[src/rtl/score_display.sv]
// Two-digit hex score display with blink sequences on score change.
// Short blink burst on any change; endless blink for win/lose codes.
module score_display #(
  parameter int         CLKS_PER_SEC = 25000000,
  parameter int         BLINK_COUNT  = 3,
  parameter logic [7:0] WIN_CODE     = 8'hA1,
  parameter logic [7:0] LOSE_CODE    = 8'hEE
) (
  input  logic       i_Clk,
  input  logic       i_Rst,
  input  logic [7:0] i_Score,
  output logic [6:0] o_Seg_Upper,
  output logic [6:0] o_Seg_Lower,
  output logic       o_Busy
);

  localparam int PHASE = CLKS_PER_SEC / 4;
  localparam int CW    = (PHASE > 1) ? $clog2(PHASE) : 1;
  localparam int PW    = (BLINK_COUNT > 1) ? $clog2(BLINK_COUNT) : 1;

  localparam logic [CW-1:0] PHASE_MAX = CW'(PHASE - 1);
  localparam logic [PW-1:0] PAIR_MAX  = PW'(BLINK_COUNT - 1);
  localparam logic [6:0]    BLANK     = 7'h7F;

  typedef enum logic [1:0] {
    IDLE,
    FLASH,
    CODE
  } state_t;

  state_t        state_q, state_d;
  logic [7:0]    score_q;
  logic [CW-1:0] phase_q, phase_d;
  logic [PW-1:0] pair_q, pair_d;
  logic          show_q, show_d;

  logic change;
  logic in_code;
  logic phase_end;
  logic cur_code;
  logic visible;
  logic [6:0] upper_d, lower_d;

  function automatic logic [6:0] hex_seg(input logic [3:0] nib);
    logic [6:0] seg;
    seg = BLANK;
    unique case (nib)
      4'h0: seg = 7'h40;
      4'h1: seg = 7'h79;
      4'h2: seg = 7'h24;
      4'h3: seg = 7'h30;
      4'h4: seg = 7'h19;
      4'h5: seg = 7'h12;
      4'h6: seg = 7'h02;
      4'h7: seg = 7'h78;
      4'h8: seg = 7'h00;
      4'h9: seg = 7'h10;
      4'hA: seg = 7'h08;
      4'hB: seg = 7'h03;
      4'hC: seg = 7'h46;
      4'hD: seg = 7'h21;
      4'hE: seg = 7'h06;
      4'hF: seg = 7'h0E;
    endcase
    return seg;
  endfunction

  assign change    = (i_Score != score_q);
  assign in_code   = (i_Score == WIN_CODE) || (i_Score == LOSE_CODE);
  assign phase_end = (phase_q == PHASE_MAX);

  always_comb begin
    state_d = state_q;
    phase_d = phase_q;
    pair_d  = pair_q;
    show_d  = show_q;
    if (change) begin
      phase_d = '0;
      pair_d  = '0;
      if (in_code) begin
        state_d = CODE;
        show_d  = 1'b1;
      end else begin
        state_d = FLASH;
        show_d  = 1'b0;
      end
    end else begin
      unique case (state_q)
        IDLE: begin
          phase_d = '0;
          pair_d  = '0;
          show_d  = 1'b1;
        end
        FLASH: begin
          if (phase_end) begin
            phase_d = '0;
            show_d  = ~show_q;
            // a pair completes at the end of its show half
            if (show_q) begin
              if (pair_q == PAIR_MAX) begin
                state_d = IDLE;
                show_d  = 1'b1;
                pair_d  = '0;
              end else begin
                pair_d = pair_q + PW'(1);
              end
            end
          end else begin
            phase_d = phase_q + CW'(1);
          end
        end
        CODE: begin
          if (phase_end) begin
            phase_d = '0;
            show_d  = ~show_q;
          end else begin
            phase_d = phase_q + CW'(1);
          end
        end
        default: begin
          state_d = IDLE;
          phase_d = '0;
          pair_d  = '0;
          show_d  = 1'b1;
        end
      endcase
    end
  end

  // Outputs follow the registered state, one clock behind it.
  assign cur_code = (score_q == WIN_CODE) || (score_q == LOSE_CODE);
  assign visible  = (state_q == IDLE) || show_q;

  always_comb begin
    upper_d = BLANK;
    lower_d = BLANK;
    if (visible) begin
      lower_d = hex_seg(score_q[3:0]);
      if ((score_q >= 8'h10) || cur_code) begin
        upper_d = hex_seg(score_q[7:4]);
      end
    end
  end

  always_ff @(posedge i_Clk) begin
    if (i_Rst) begin
      state_q     <= IDLE;
      score_q     <= 8'h00;
      phase_q     <= '0;
      pair_q      <= '0;
      show_q      <= 1'b1;
      o_Seg_Upper <= BLANK;
      o_Seg_Lower <= BLANK;
      o_Busy      <= 1'b0;
    end else begin
      state_q     <= state_d;
      score_q     <= change ? i_Score : score_q;
      phase_q     <= phase_d;
      pair_q      <= pair_d;
      show_q      <= show_d;
      o_Seg_Upper <= upper_d;
      o_Seg_Lower <= lower_d;
      o_Busy      <= (state_q != IDLE);
    end
  end

endmodule

[config.mk]
export PLATFORM = asap7
export DESIGN_NAME = score_display
export DESIGN_NICKNAME = d
export VERILOG_FILES = /design/src/rtl/score_display.sv
export SDC_FILE = /design/constraint.sdc
export NUM_CORES = 1
export LEC_CHECK = 0
export ABC_AREA = 1
export BUFFER_PORTS_ARGS = -buffer_cell BUFx4_ASAP7_75t_R
export CORE_ASPECT_RATIO = 1.2
export CORE_UTILIZATION = 41
export CORNER = TC
export DETAILED_ROUTE_END_ITERATION = 12
export PLACE_DENSITY = 0.59
export SYNTH_ARGS = -nofsm -noshare
export SYNTH_HDL_FRONTEND = slang
export SYNTH_SLANG_ARGS = --single-unit
[constraint.sdc]
# times in ps, capacitances in fF
create_clock -name i_Clk -period 375 [get_ports i_Clk]
set_clock_uncertainty 5 [all_clocks]
set_input_delay 75 -clock i_Clk [delete_from_list [all_inputs] [get_ports i_Clk]]
set_output_delay 75 -clock i_Clk [all_outputs]
set_load 2 [all_outputs]
==> impl_metrics.json, run 1 <==
{
  "status": "complete, no violations",
  "critPathCaptureType": "flip-flop",
  "synth_area_um2": 45.1,
  "async_flop_share_pct": 0,
  "drc_errors": 0,
  "grt_pass1_vias": 2446,
  "core_area_um2": 108,
  "final_nets": 379,
  "cp_slowest_cell": "DFFHQNx1",
  "critPathKind": "reg -> reg",
  "route.m4.wl_um": 22,
  "ys_seq_area_share_pct": 33.0,
  "syn-instance-count": 342,
  "cts_setup_buffers": 0,
  "path_depth": 8,
  "reg2reg_depth": 8,
  "cellLeakagePower_nw": 40.9,
  "ant_nets": 0,
  "dpl.cell_count": 446,
  "gp_routability_congestion": 0.539,
  "wl_m3_um": 326,
  "port_buffers": 24,
  "rows": 42,
  "routed_wl_um": 605,
  "routedWlPerCell_um": 1.33,
  "yosysTopAreaCellShare_pct": 33.0,
  "max_stage_delay_ps": 83,
  "cp.arrival_ps": 362,
  "drt-initial-drc-count": 53,
  "cp-startpoint": "score_q[2]",
  "crit_family": "simple AND/OR/NAND/NOR gates",
  "synth_ff_type": "DFFHQNx1",
  "grt_max_degree": 17,
  "drt-m2-wl_um": 237,
  "synth_area_leaders": "DFFHQNx1 (33%), NOR2x1 (8.9%), NOR3x2 (6.5%)",
  "period_needed_ps": 312,
  "rsz0062_at_grt": "no",
  "fp.dieW_um": 11.6,
  "finalSetupViolations": 0,
  "avgSynthCellArea_um2": 0.132,
  "firstDrtPassIters": 3,
  "final_cells": 454,
  "tightest_slew_ps": 74.7,
  "timing.rr.end": "phase_q[17]",
  "fin_crit_sh_pct": 83.3,
  "r2r_start": "score_q[2]",
  "viasPerCell": 5.39,
  "path_clk_slew_ps": 31,
  "required_ps": 425,
  "drv_slew": 0,
  "ys_warn_count": 1,
  "insertedDiodeCount": 0,
  "root_buffer": "BUFx4",
  "cts_tree": "done",
  "max_slew_margin_pct": 76.7,
  "grt_overflow": 0,
  "syn_nets": 352,
  "ir_worst_vdd_uv": 3970,
  "die_area_um2": 156,
  "reg2reg_slack_ps": 63,
  "post_cts_resized": 0,
  "drive_gt1_share_pct": 33.5,
  "crit_buf_inv": 1,
  "dp_hpwl_um": 492,
  "synthTopCellsByCount": "INVx1 (54), DFFHQNx1 (51), NOR2x1 (46)",
  "fin_setup_tns_ps": 0,
  "cap_violations": 0,
  "hold_path_class": "in -> reg",
  "cts_max_level": 2,
  "timing.fmax_mhz": 3200,
  "clk_latency_ps": 59,
  "grt_pass1_wl_mm": 1.05,
  "die-height_um": 13.5,
  "area_delta_synth_final_pct": 12.5,
  "cts_hold_buf": 0,
  "cellPowerDensity_nw_per_um2": 7060,
  "cts_buffer_depth": 2,
  "path_cells": "XOR2x1 > NAND2x1 > NOR2x2 > NAND2x2 > NOR2x2 > NAND3x2 > BUFx6f > NOR3x2",
  "crit_fanout": 11,
  "cp-endpoint": "phase_q[17]",
  "worst_path_most_repeated_cell": "NOR2x2",
  "cp-start-kind": "flip-flop",
  "ys_seq_elements": 51,
  "cts_made_buffers": 5,
  "synth_most_common_cell": "INVx1",
  "num_vias": 2445,
  "track_usage_pct": 5.15,
  "yosysUniqueCellTypes": 31,
  "yosys.area.top_type": "DFFHQNx1",
  "hold_violations": 0,
  "fillers": 574,
  "ios": 25,
  "start_util_pct": 41.8,
  "cts.sinks": 51
}
-- how the worst min path moves through the flow --
stage | start | to | slack [ps] | cells after the start
after CTS | i_Score[4] | score_q[4] | 33 | 3
final | i_Score[4] | score_q[4] | 36 | 3
after global routing | i_Score[7] | score_q[7] | 33 | 2
after detailed placement | state_q[0] | o_Busy | 63 | 2
after floorplan | state_q[0] | o_Busy | 62 | 2
after global placement | state_q[0] | o_Busy | 63 | 2
-- cell type report --
cell class / instances / area [um^2] / area share [%]
Inverter: 55 / 2.42 / 4.77
Timing Repair Buffer: 28 / 2.86 / 5.64
Sequential cell: 51 / 14.9 / 29.3
Tap cell: 84 / 2.45 / 4.83
Clock buffer: 8 / 1.59 / 3.13
Multi-Input combinational cell: 228 / 26.5 / 52.3
-- worst register-to-register path, stage delays in order (launching register included) --
cell	delay (ps)
DFFHQNx1	83
XOR2x1	39
NAND2x1	20
NOR2x2	19
NAND2x2	22
NOR2x2	20
NAND3x2	33
BUFx6f	44
NOR3x2	23
-- sequential cells by signal, indices dropped and copies added, names as in the netlist --
| name | flops |
|---|---|
| state_q | 2 |
| pair_q | 2 |
| o_Seg_Lower | 7 |
| score_q | 8 |
| o_Seg_Upper | 7 |
| phase_q | 23 |
| o_Busy | 1 |
| show_q | 1 |
-- cell families after synthesis --
logic type | share of synthesized area (%)
AO/OA/AOI/OAI | 8.80
XOR/XNOR | 7.15
buffers and inverters | 8.18
flip-flops | 33.0
AND/OR/NAND/NOR | 42.9
-- where the power goes --
part	leakage (nW)	switching, W	internal (W)
clock	2.34	0.0000547	0.0000883
combinational	27.2	0.0000228	0.0000236
sequential	11.3	0.00000365	0.000165
total	40.9	0.0000812	0.000277
-- metal layers --
layer	share of wire (%)	GRT usage [%]
M2	39	9.97
M3	54	11.6
M4	3.6	1.45
M5	3.0	1.86
M6	0	0
M7	0	0
-- stage by stage --
stage | util (%) | hold slack [ps] | setup slack [ps] | area (um^2) | power, W
5_1_grt | 47.1 | 33.0 | 49.1 | 50.7 | 0.000368
3_5_place_dp | 45.6 | 63.1 | 54.5 | 49.1 | 0.000222
6_report | 47.1 | 35.6 | 62.6 | 50.7 | 0.000358
4_1_cts | 47.1 | 33.4 | 61.7 | 50.7 | 0.000362
2_1_floorplan | - | 61.7 | 105 | 45.1 | 0.000211
3_3_place_gp | 45.6 | 62.7 | 55.7 | 49.1 | 0.000222
-- layout by cell type (no fill, tap or decap), drive strengths merged, types with 4 or more instances in the layout --
cell    netlist  final
DFFHQN       51     51
AND2         21     21
NOR2         60     60
NAND3        10     10
OA21         12     12
OR3          15     15
INV          55     55
AND3         15     15
AOI21         7      7
XNOR2         4      4
NAND2        32     32
BUF           8     36
AO21          7      7
AND4          4      4
XOR2         16     16
NOR3         11     11
OAI21         6      6
Power figures use the tool's default switching activity.
==> run 2, diff against run 1 <==
--- a/config.mk
+++ b/config.mk
@@ -5,13 +5,13 @@
 export SDC_FILE = /design/constraint.sdc
 export NUM_CORES = 1
 export LEC_CHECK = 0
-export ABC_AREA = 1
+export ABC_AREA = 0
 export BUFFER_PORTS_ARGS = -buffer_cell BUFx4_ASAP7_75t_R
 export CORE_ASPECT_RATIO = 1.2
 export CORE_UTILIZATION = 41
 export CORNER = TC
 export DETAILED_ROUTE_END_ITERATION = 12
-export PLACE_DENSITY = 0.59
+export PLACE_DENSITY = 0.62
 export SYNTH_ARGS = -nofsm -noshare
 export SYNTH_HDL_FRONTEND = slang
 export SYNTH_SLANG_ARGS = --single-unit
==> constraint.sdc (replaced) <==
# times in ps, capacitances in fF
create_clock -name i_Clk -period 278 [get_ports i_Clk]
set_clock_uncertainty 5 [all_clocks]
set_input_delay 55.6 -clock i_Clk [delete_from_list [all_inputs] [get_ports i_Clk]]
set_output_delay 55.6 -clock i_Clk [all_outputs]
set_load 2 [all_outputs]
==> impl_metrics.json, run 2 <==
{
  "drive_gt1_share_pct": 39.6,
  "violations": "setup timing",
  "cts_tree": "done",
  "drv_slew": 0,
  "area_delta_synth_final_pct": 26.1,
  "num_vias": 2620,
  "holdCritStartpoint": "i_Rst",
  "critPathKind": "reg -> reg",
  "max_slew_margin_pct": 81.2,
  "cts.sinks": 51,
  "cts_made_buffers": 5,
  "grt_max_degree": 16,
  "hold_path_class": "in -> reg",
  "r2r_start": "phase_q[3]",
  "fp.dieW_um": 10.7,
  "die_area_um2": 132,
  "status": "finished with violations",
  "dpl.cell_count": 420,
  "grt_pass1_vias": 2604,
  "final_cells": 442,
  "clk_latency_ps": 60,
  "switching_share_pct": 26.0,
  "track_usage_pct": 6.06,
  "clock_power_share_pct": 24.9,
  "syn_nets": 300,
  "synth_ff_type": "DFFHQNx1",
  "placed_area_um2": 44.5,
  "crit_fanout": 2,
  "start_util_pct": 41.8,
  "yosysTopAreaCellShare_pct": 40.3,
  "drt-initial-drc-count": 14,
  "crit_family": "simple AND/OR/NAND/NOR gates",
  "p_comb_share_pct": 16.2,
  "worstHoldEndpoint": "state_q[1]",
  "synth_area_leaders": "DFFHQNx1 (40%), NAND2x1 (6.6%), AND3x1 (5.9%)",
  "ant_nets": 0,
  "insertedDiodeCount": 0,
  "reg2reg_depth": 7,
  "path_clk_slew_ps": 47,
  "firstDrtPassIters": 2,
  "reg2reg_slack_ps": -10,
  "drc_errors": 0,
  "timing.fmax_mhz": 3470,
  "layout_common_cells": "BUFx3 (53), DFFHQNx1 (51), INVx1 (35)",
  "gp_routability_congestion": 0.530,
  "p_int_w": 0.000282,
  "largest_reg_flops": 23,
  "pwr-share-seq_pct": 58.9,
  "die-height_um": 12.4,
  "finalPower_w": 0.000381,
  "timing.rr.end": "pair_q[1]",
  "fin_ws_ps": -9.94,
  "ios": 25,
  "synth_area_um2": 36.9,
  "hold_violations": 0,
  "grtUsagem4_pct": 1.83,
  "routedWlPerCell_um": 1.40,
  "grt.busiest_layer": "M3",
  "final_nets": 375,
  "rows": 38,
  "required_ps": 317,
  "viasPerCell": 5.93,
  "critPathCaptureType": "flip-flop",
  "cellPowerDensity_nw_per_um2": 8190,
  "period_needed_ps": 288,
  "reg_top3": "phase_q x23, score_q x8",
  "async_flop_share_pct": 0,
  "ys_seq_elements": 51,
  "routed_wl_um": 619,
  "finalSetupViolations": 10,
  "ys_seq_area_share_pct": 40.3,
  "root_buffer": "BUFx2",
  "rsz0062_at_grt": "yes",
  "final_common_cell": "BUFx3",
  "yosys.area.top_type": "DFFHQNx1",
  "grt_pass1_wl_mm": 1.06,
  "grt_overflow": 0,
  "path_cells": "BUFx3 > OR4x1 > OR4x1 > BUFx3 > OR4x1 > OA211x2 > NOR3x1",
  "fin_crit_sh_pct": 104,
  "max_stage_delay_ps": 61,
  "synth_most_common_cell": "DFFHQNx1",
  "cp.arrival_ps": 327,
  "core_area_um2": 88.1,
  "fin_area_um2": 46.5,
  "m3_usage_pct": 13.1,
  "ir_worst_vdd_uv": 2150,
  "cp_slowest_cell": "DFFHQNx1",
  "syn-instance-count": 290,
  "cellLeakagePower_nw": 43.8,
  "synthTopCellsByCount": "DFFHQNx1 (51), INVx1 (35), NAND2x1 (28)",
  "hold_depth": 2,
  "m2_usage_pct": 12.3,
  "cts_max_level": 2,
  "dp_hpwl_um": 434,
  "crit_buf_inv": 2,
  "worst_path_most_repeated_cell": "OR4x1",
  "cts_buffer_depth": 2,
  "yosysUniqueCellTypes": 29,
  "port_buffers": 24,
  "cap_violations": 0,
  "cp-start-kind": "flip-flop",
  "ys_warn_count": 1,
  "p_switching_w": 0.0000991,
  "cts_hold_buf": 0,
  "largest-register": "phase_q",
  "tightest_slew_ps": 60.2,
  "avgSynthCellArea_um2": 0.127
}
[run 2: changes by cell type in the layout (fill, tap and decap cells not counted), sizes merged, moves of 8 or more]
cell,delta
OR4,+12
NAND3,-9
NOR3,-8
OR2,+8
BUF,+48
INV,-18
AND3,+16
NOR2,-50
[run 2: final cells by class]
class,count,area (um^2)
multi-input combinational,194,20.1
clock inverter,2,0.146
sequential,51,14.9
fill,466,41.6
tap,76,2.22
timing repair buffer,78,7.23
inverter,35,1.53
clock buffer,6,0.437
[run 2: cell families after synthesis]
family | Yosys count | synth area share, %
AND/OR/NAND/NOR | 143 | 36.0
XOR/XNOR | 12 | 5.22
AO/OA/AOI/OAI | 35 | 11.2
buffers and inverters | 48 | 6.92
flip-flops | 51 | 40.3
adder cells (fa/ha/maj) | 1 | 0.356
[run 2: layer usage]
metal,vias up,part of all wire (%),routed length (um)
M1,1137,-,-
M2,1389,41,254
M4,17,5.7,35
M6,0,0,0
M5,0,2.7,17
M3,77,50,311
M7,-,0,0
[run 2: power by group through the flow]
stage                clock, W  sequential (W)  combinational, W
floorplan                   0        0.000234         0.0000408
global placement            0        0.000234         0.0000612
detailed placement          0        0.000234         0.0000615
CTS                 0.0000975        0.000224         0.0000620
global route         0.000104        0.000225         0.0000650
finish              0.0000949        0.000224         0.0000619
[run 2: worst max path at each step]
| stage | from | cells past startpoint | to | slack, ps |
|---|---|---|---|---|
| after CTS | phase_q[3] | 7 | pair_q[1] | -15 |
| final | phase_q[3] | 7 | pair_q[1] | -10 |
| after global routing | phase_q[20] | 6 | pair_q[1] | -16 |
| after detailed placement | phase_q[3] | 6 | phase_q[20] | -15 |
| after floorplan | phase_q[0] | 6 | phase_q[14] | -29 |
| after global placement | phase_q[3] | 6 | phase_q[20] | -15 |
[run 2: what timing repair did]
item / 4_1_cts / 5_1_grt
hold endpoints to repair: 0 / 0
cloned: 3 / 0
endpoints found under the setup margin: 11 / 22
pin swaps: 11 / 12
resized for setup: 1 / 0
setup buffers: 7 / 4
[run 2: through the flow]
stage	hold WS, ps	setup WS (ps)	TNS, ps	util, %
5_1_grt	0.900	-16.1	-164	52.8
3_3_place_gp	63.7	-15.4	-211	50.6
6_report	3.93	-9.94	-51.7	52.8
3_5_place_dp	63.3	-14.9	-236	50.6
2_1_floorplan	45.3	-28.8	-154	-
4_1_cts	2.16	-15.5	-80.4	52.4
==> run 3, diff against run 2 <==
--- a/config.mk
+++ b/config.mk
@@ -11,7 +11,7 @@
 export CORE_UTILIZATION = 41
 export CORNER = TC
 export DETAILED_ROUTE_END_ITERATION = 12
-export PLACE_DENSITY = 0.62
+export PLACE_DENSITY = 0.59
 export SYNTH_ARGS = -nofsm -noshare
 export SYNTH_HDL_FRONTEND = slang
 export SYNTH_SLANG_ARGS = --single-unit
==> constraint.sdc (replaced) <==
# times in ps, capacitances in fF
create_clock -name i_Clk -period 350 [get_ports i_Clk]
set_clock_uncertainty 5 [all_clocks]
set_input_delay 70 -clock i_Clk [delete_from_list [all_inputs] [get_ports i_Clk]]
set_output_delay 70 -clock i_Clk [all_outputs]
set_load 2 [all_outputs]
==> impl_metrics.json, run 3 (same netlist as run 2, synthesis figures left out) <==
{
  "status": "complete, no violations",
  "p_switching_w": 0.0000775,
  "p_comb_share_pct": 13.6,
  "timing.rr.end": "phase_q[22]",
  "largest_reg_flops": 23,
  "crit_family": "simple AND/OR/NAND/NOR gates",
  "die-height_um": 12.4,
  "grtUsagem4_pct": 1.83,
  "routed_wl_um": 595,
  "pwr-share-seq_pct": 53.0,
  "finalSetupViolations": 0,
  "fin_crit_sh_pct": 89.1,
  "cellLeakagePower_nw": 37.4,
  "gp_routability_congestion": 0.546,
  "core_area_um2": 88.1,
  "max_slew_margin_pct": 72.2,
  "tightest_slew_ps": 89.0,
  "viasPerCell": 6.08,
  "rsz0062_at_grt": "no",
  "start_util_pct": 41.8,
  "cts_hold_buf": 0,
  "post_cts_resized": 0,
  "ant_nets": 0,
  "largest-register": "phase_q",
  "drive_gt1_share_pct": 32.6,
  "dpl.cell_count": 396,
  "path_depth": 5,
  "placed_area_um2": 42.2,
  "cts_made_buffers": 5,
  "ir_worst_vdd_uv": 2080,
  "num_vias": 2457,
  "r2r_start": "phase_q[2]",
  "critPathCaptureType": "flip-flop",
  "drv_slew": 0,
  "path_clk_slew_ps": 46,
  "port_buffers": 24,
  "final_util_pct": 49.2,
  "rows": 38,
  "m3_usage_pct": 13.0,
  "timing.fmax_mhz": 3210,
  "die_area_um2": 132,
  "drc_errors": 0,
  "cts_max_level": 2,
  "cts_setup_buffers": 0,
  "worstHoldEndpoint": "state_q[1]",
  "layout_common_cells": "DFFHQNx1 (51), INVx1 (35), NAND2x1 (28)",
  "cap_violations": 0,
  "hold_depth": 2,
  "final_nets": 337,
  "fin_area_um2": 43.3,
  "hold_path_class": "in -> reg",
  "area_delta_synth_final_pct": 17.5,
  "cp_slowest_cell": "DFFHQNx1",
  "track_usage_pct": 5.84,
  "cts_tree": "done",
  "path_cells": "OR5x1 > OR4x1 > OR3x1 > XOR2x2 > AND2x2",
  "grt_overflow": 0,
  "grt_pass1_vias": 2359,
  "reg2reg_slack_ps": 38,
  "crit_buf_inv": 0,
  "grt_pass1_wl_mm": 1.01,
  "cp.arrival_ps": 359,
  "grt_max_degree": 24,
  "fin_setup_tns_ps": 0,
  "m2_usage_pct": 11.8,
  "holdCritStartpoint": "i_Rst",
  "required_ps": 397,
  "fp.dieW_um": 10.7,
  "p_int_w": 0.000259,
  "clock_power_share_pct": 33.4,
  "critPathKind": "reg -> reg",
  "ios": 25,
  "cts.sinks": 51,
  "crit_fanout": 12,
  "switching_share_pct": 23.0,
  "hold_violations": 0,
  "final_cells": 404,
  "drt-initial-drc-count": 55,
  "cts_buffer_depth": 2,
  "insertedDiodeCount": 0,
  "clk_latency_ps": 58,
  "fillers": 474,
  "cellPowerDensity_nw_per_um2": 7780,
  "firstDrtPassIters": 4,
  "routedWlPerCell_um": 1.47,
  "cp-start-kind": "flip-flop",
  "reg_top3": "phase_q x23, score_q x8",
  "final_common_cell": "DFFHQNx1",
  "max_stage_delay_ps": 72,
  "grt.busiest_layer": "M3",
  "dp_hpwl_um": 450,
  "reg2reg_depth": 5,
  "period_needed_ps": 312,
  "root_buffer": "BUFx2"
}
[run 3: cell count changes in the layout (fill, tap and decap cells not counted), sizes merged]
cell  change
BUF      -33
AND3      -3
INV       -2
[run 3: layer usage]
metal,vias up,routed length [um]
M1,1055,-
M2,1318,228
M3,66,318
M4,18,33
M5,0,14
M6,0,0
M7,-,0
[run 3: power by group through the flow]
stage,clock network (W),logic [W],registers [W]
6_report,0.000113,0.0000460,0.000178
5_1_grt,0.000120,0.0000483,0.000179
4_1_cts,0.000115,0.0000464,0.000178
3_5_place_dp,0,0.0000463,0.000186
3_3_place_gp,0,0.0000462,0.000186
2_1_floorplan,0,0.0000322,0.000186
[run 3: worst max path at each step]
stage,startpoint,to,slack (ps)
2_1_floorplan,phase_q[0],phase_q[14],43
3_3_place_gp,i_Score[1],phase_q[17],34
3_5_place_dp,i_Score[1],phase_q[17],32
4_1_cts,phase_q[7],phase_q[22],38
5_1_grt,phase_q[7],phase_q[22],30
6_report,phase_q[2],phase_q[22],38
[run 3: layout make-up]
type                       instances  area [um^2]  area share [%]
multi-input combinational        191         19.4            44.9
sequential                        51         14.9            34.3
timing repair buffer              43         4.17            9.63
tap                               76         2.22            5.12
inverter                          35         1.53            3.54
clock buffer                       8         1.08            2.49
[run 3: per-stage QoR]
stage | setup WS [ps] | total power, W | hold WS [ps]
final | 38.0 | 0.000337 | 18.9
after global routing | 30.1 | 0.000347 | 15.8
after CTS | 37.6 | 0.000340 | 17.6
after detailed placement | 32.0 | 0.000233 | 62.2
after global placement | 33.7 | 0.000232 | 62.3
after floorplan | 43.0 | 0.000218 | 59.7
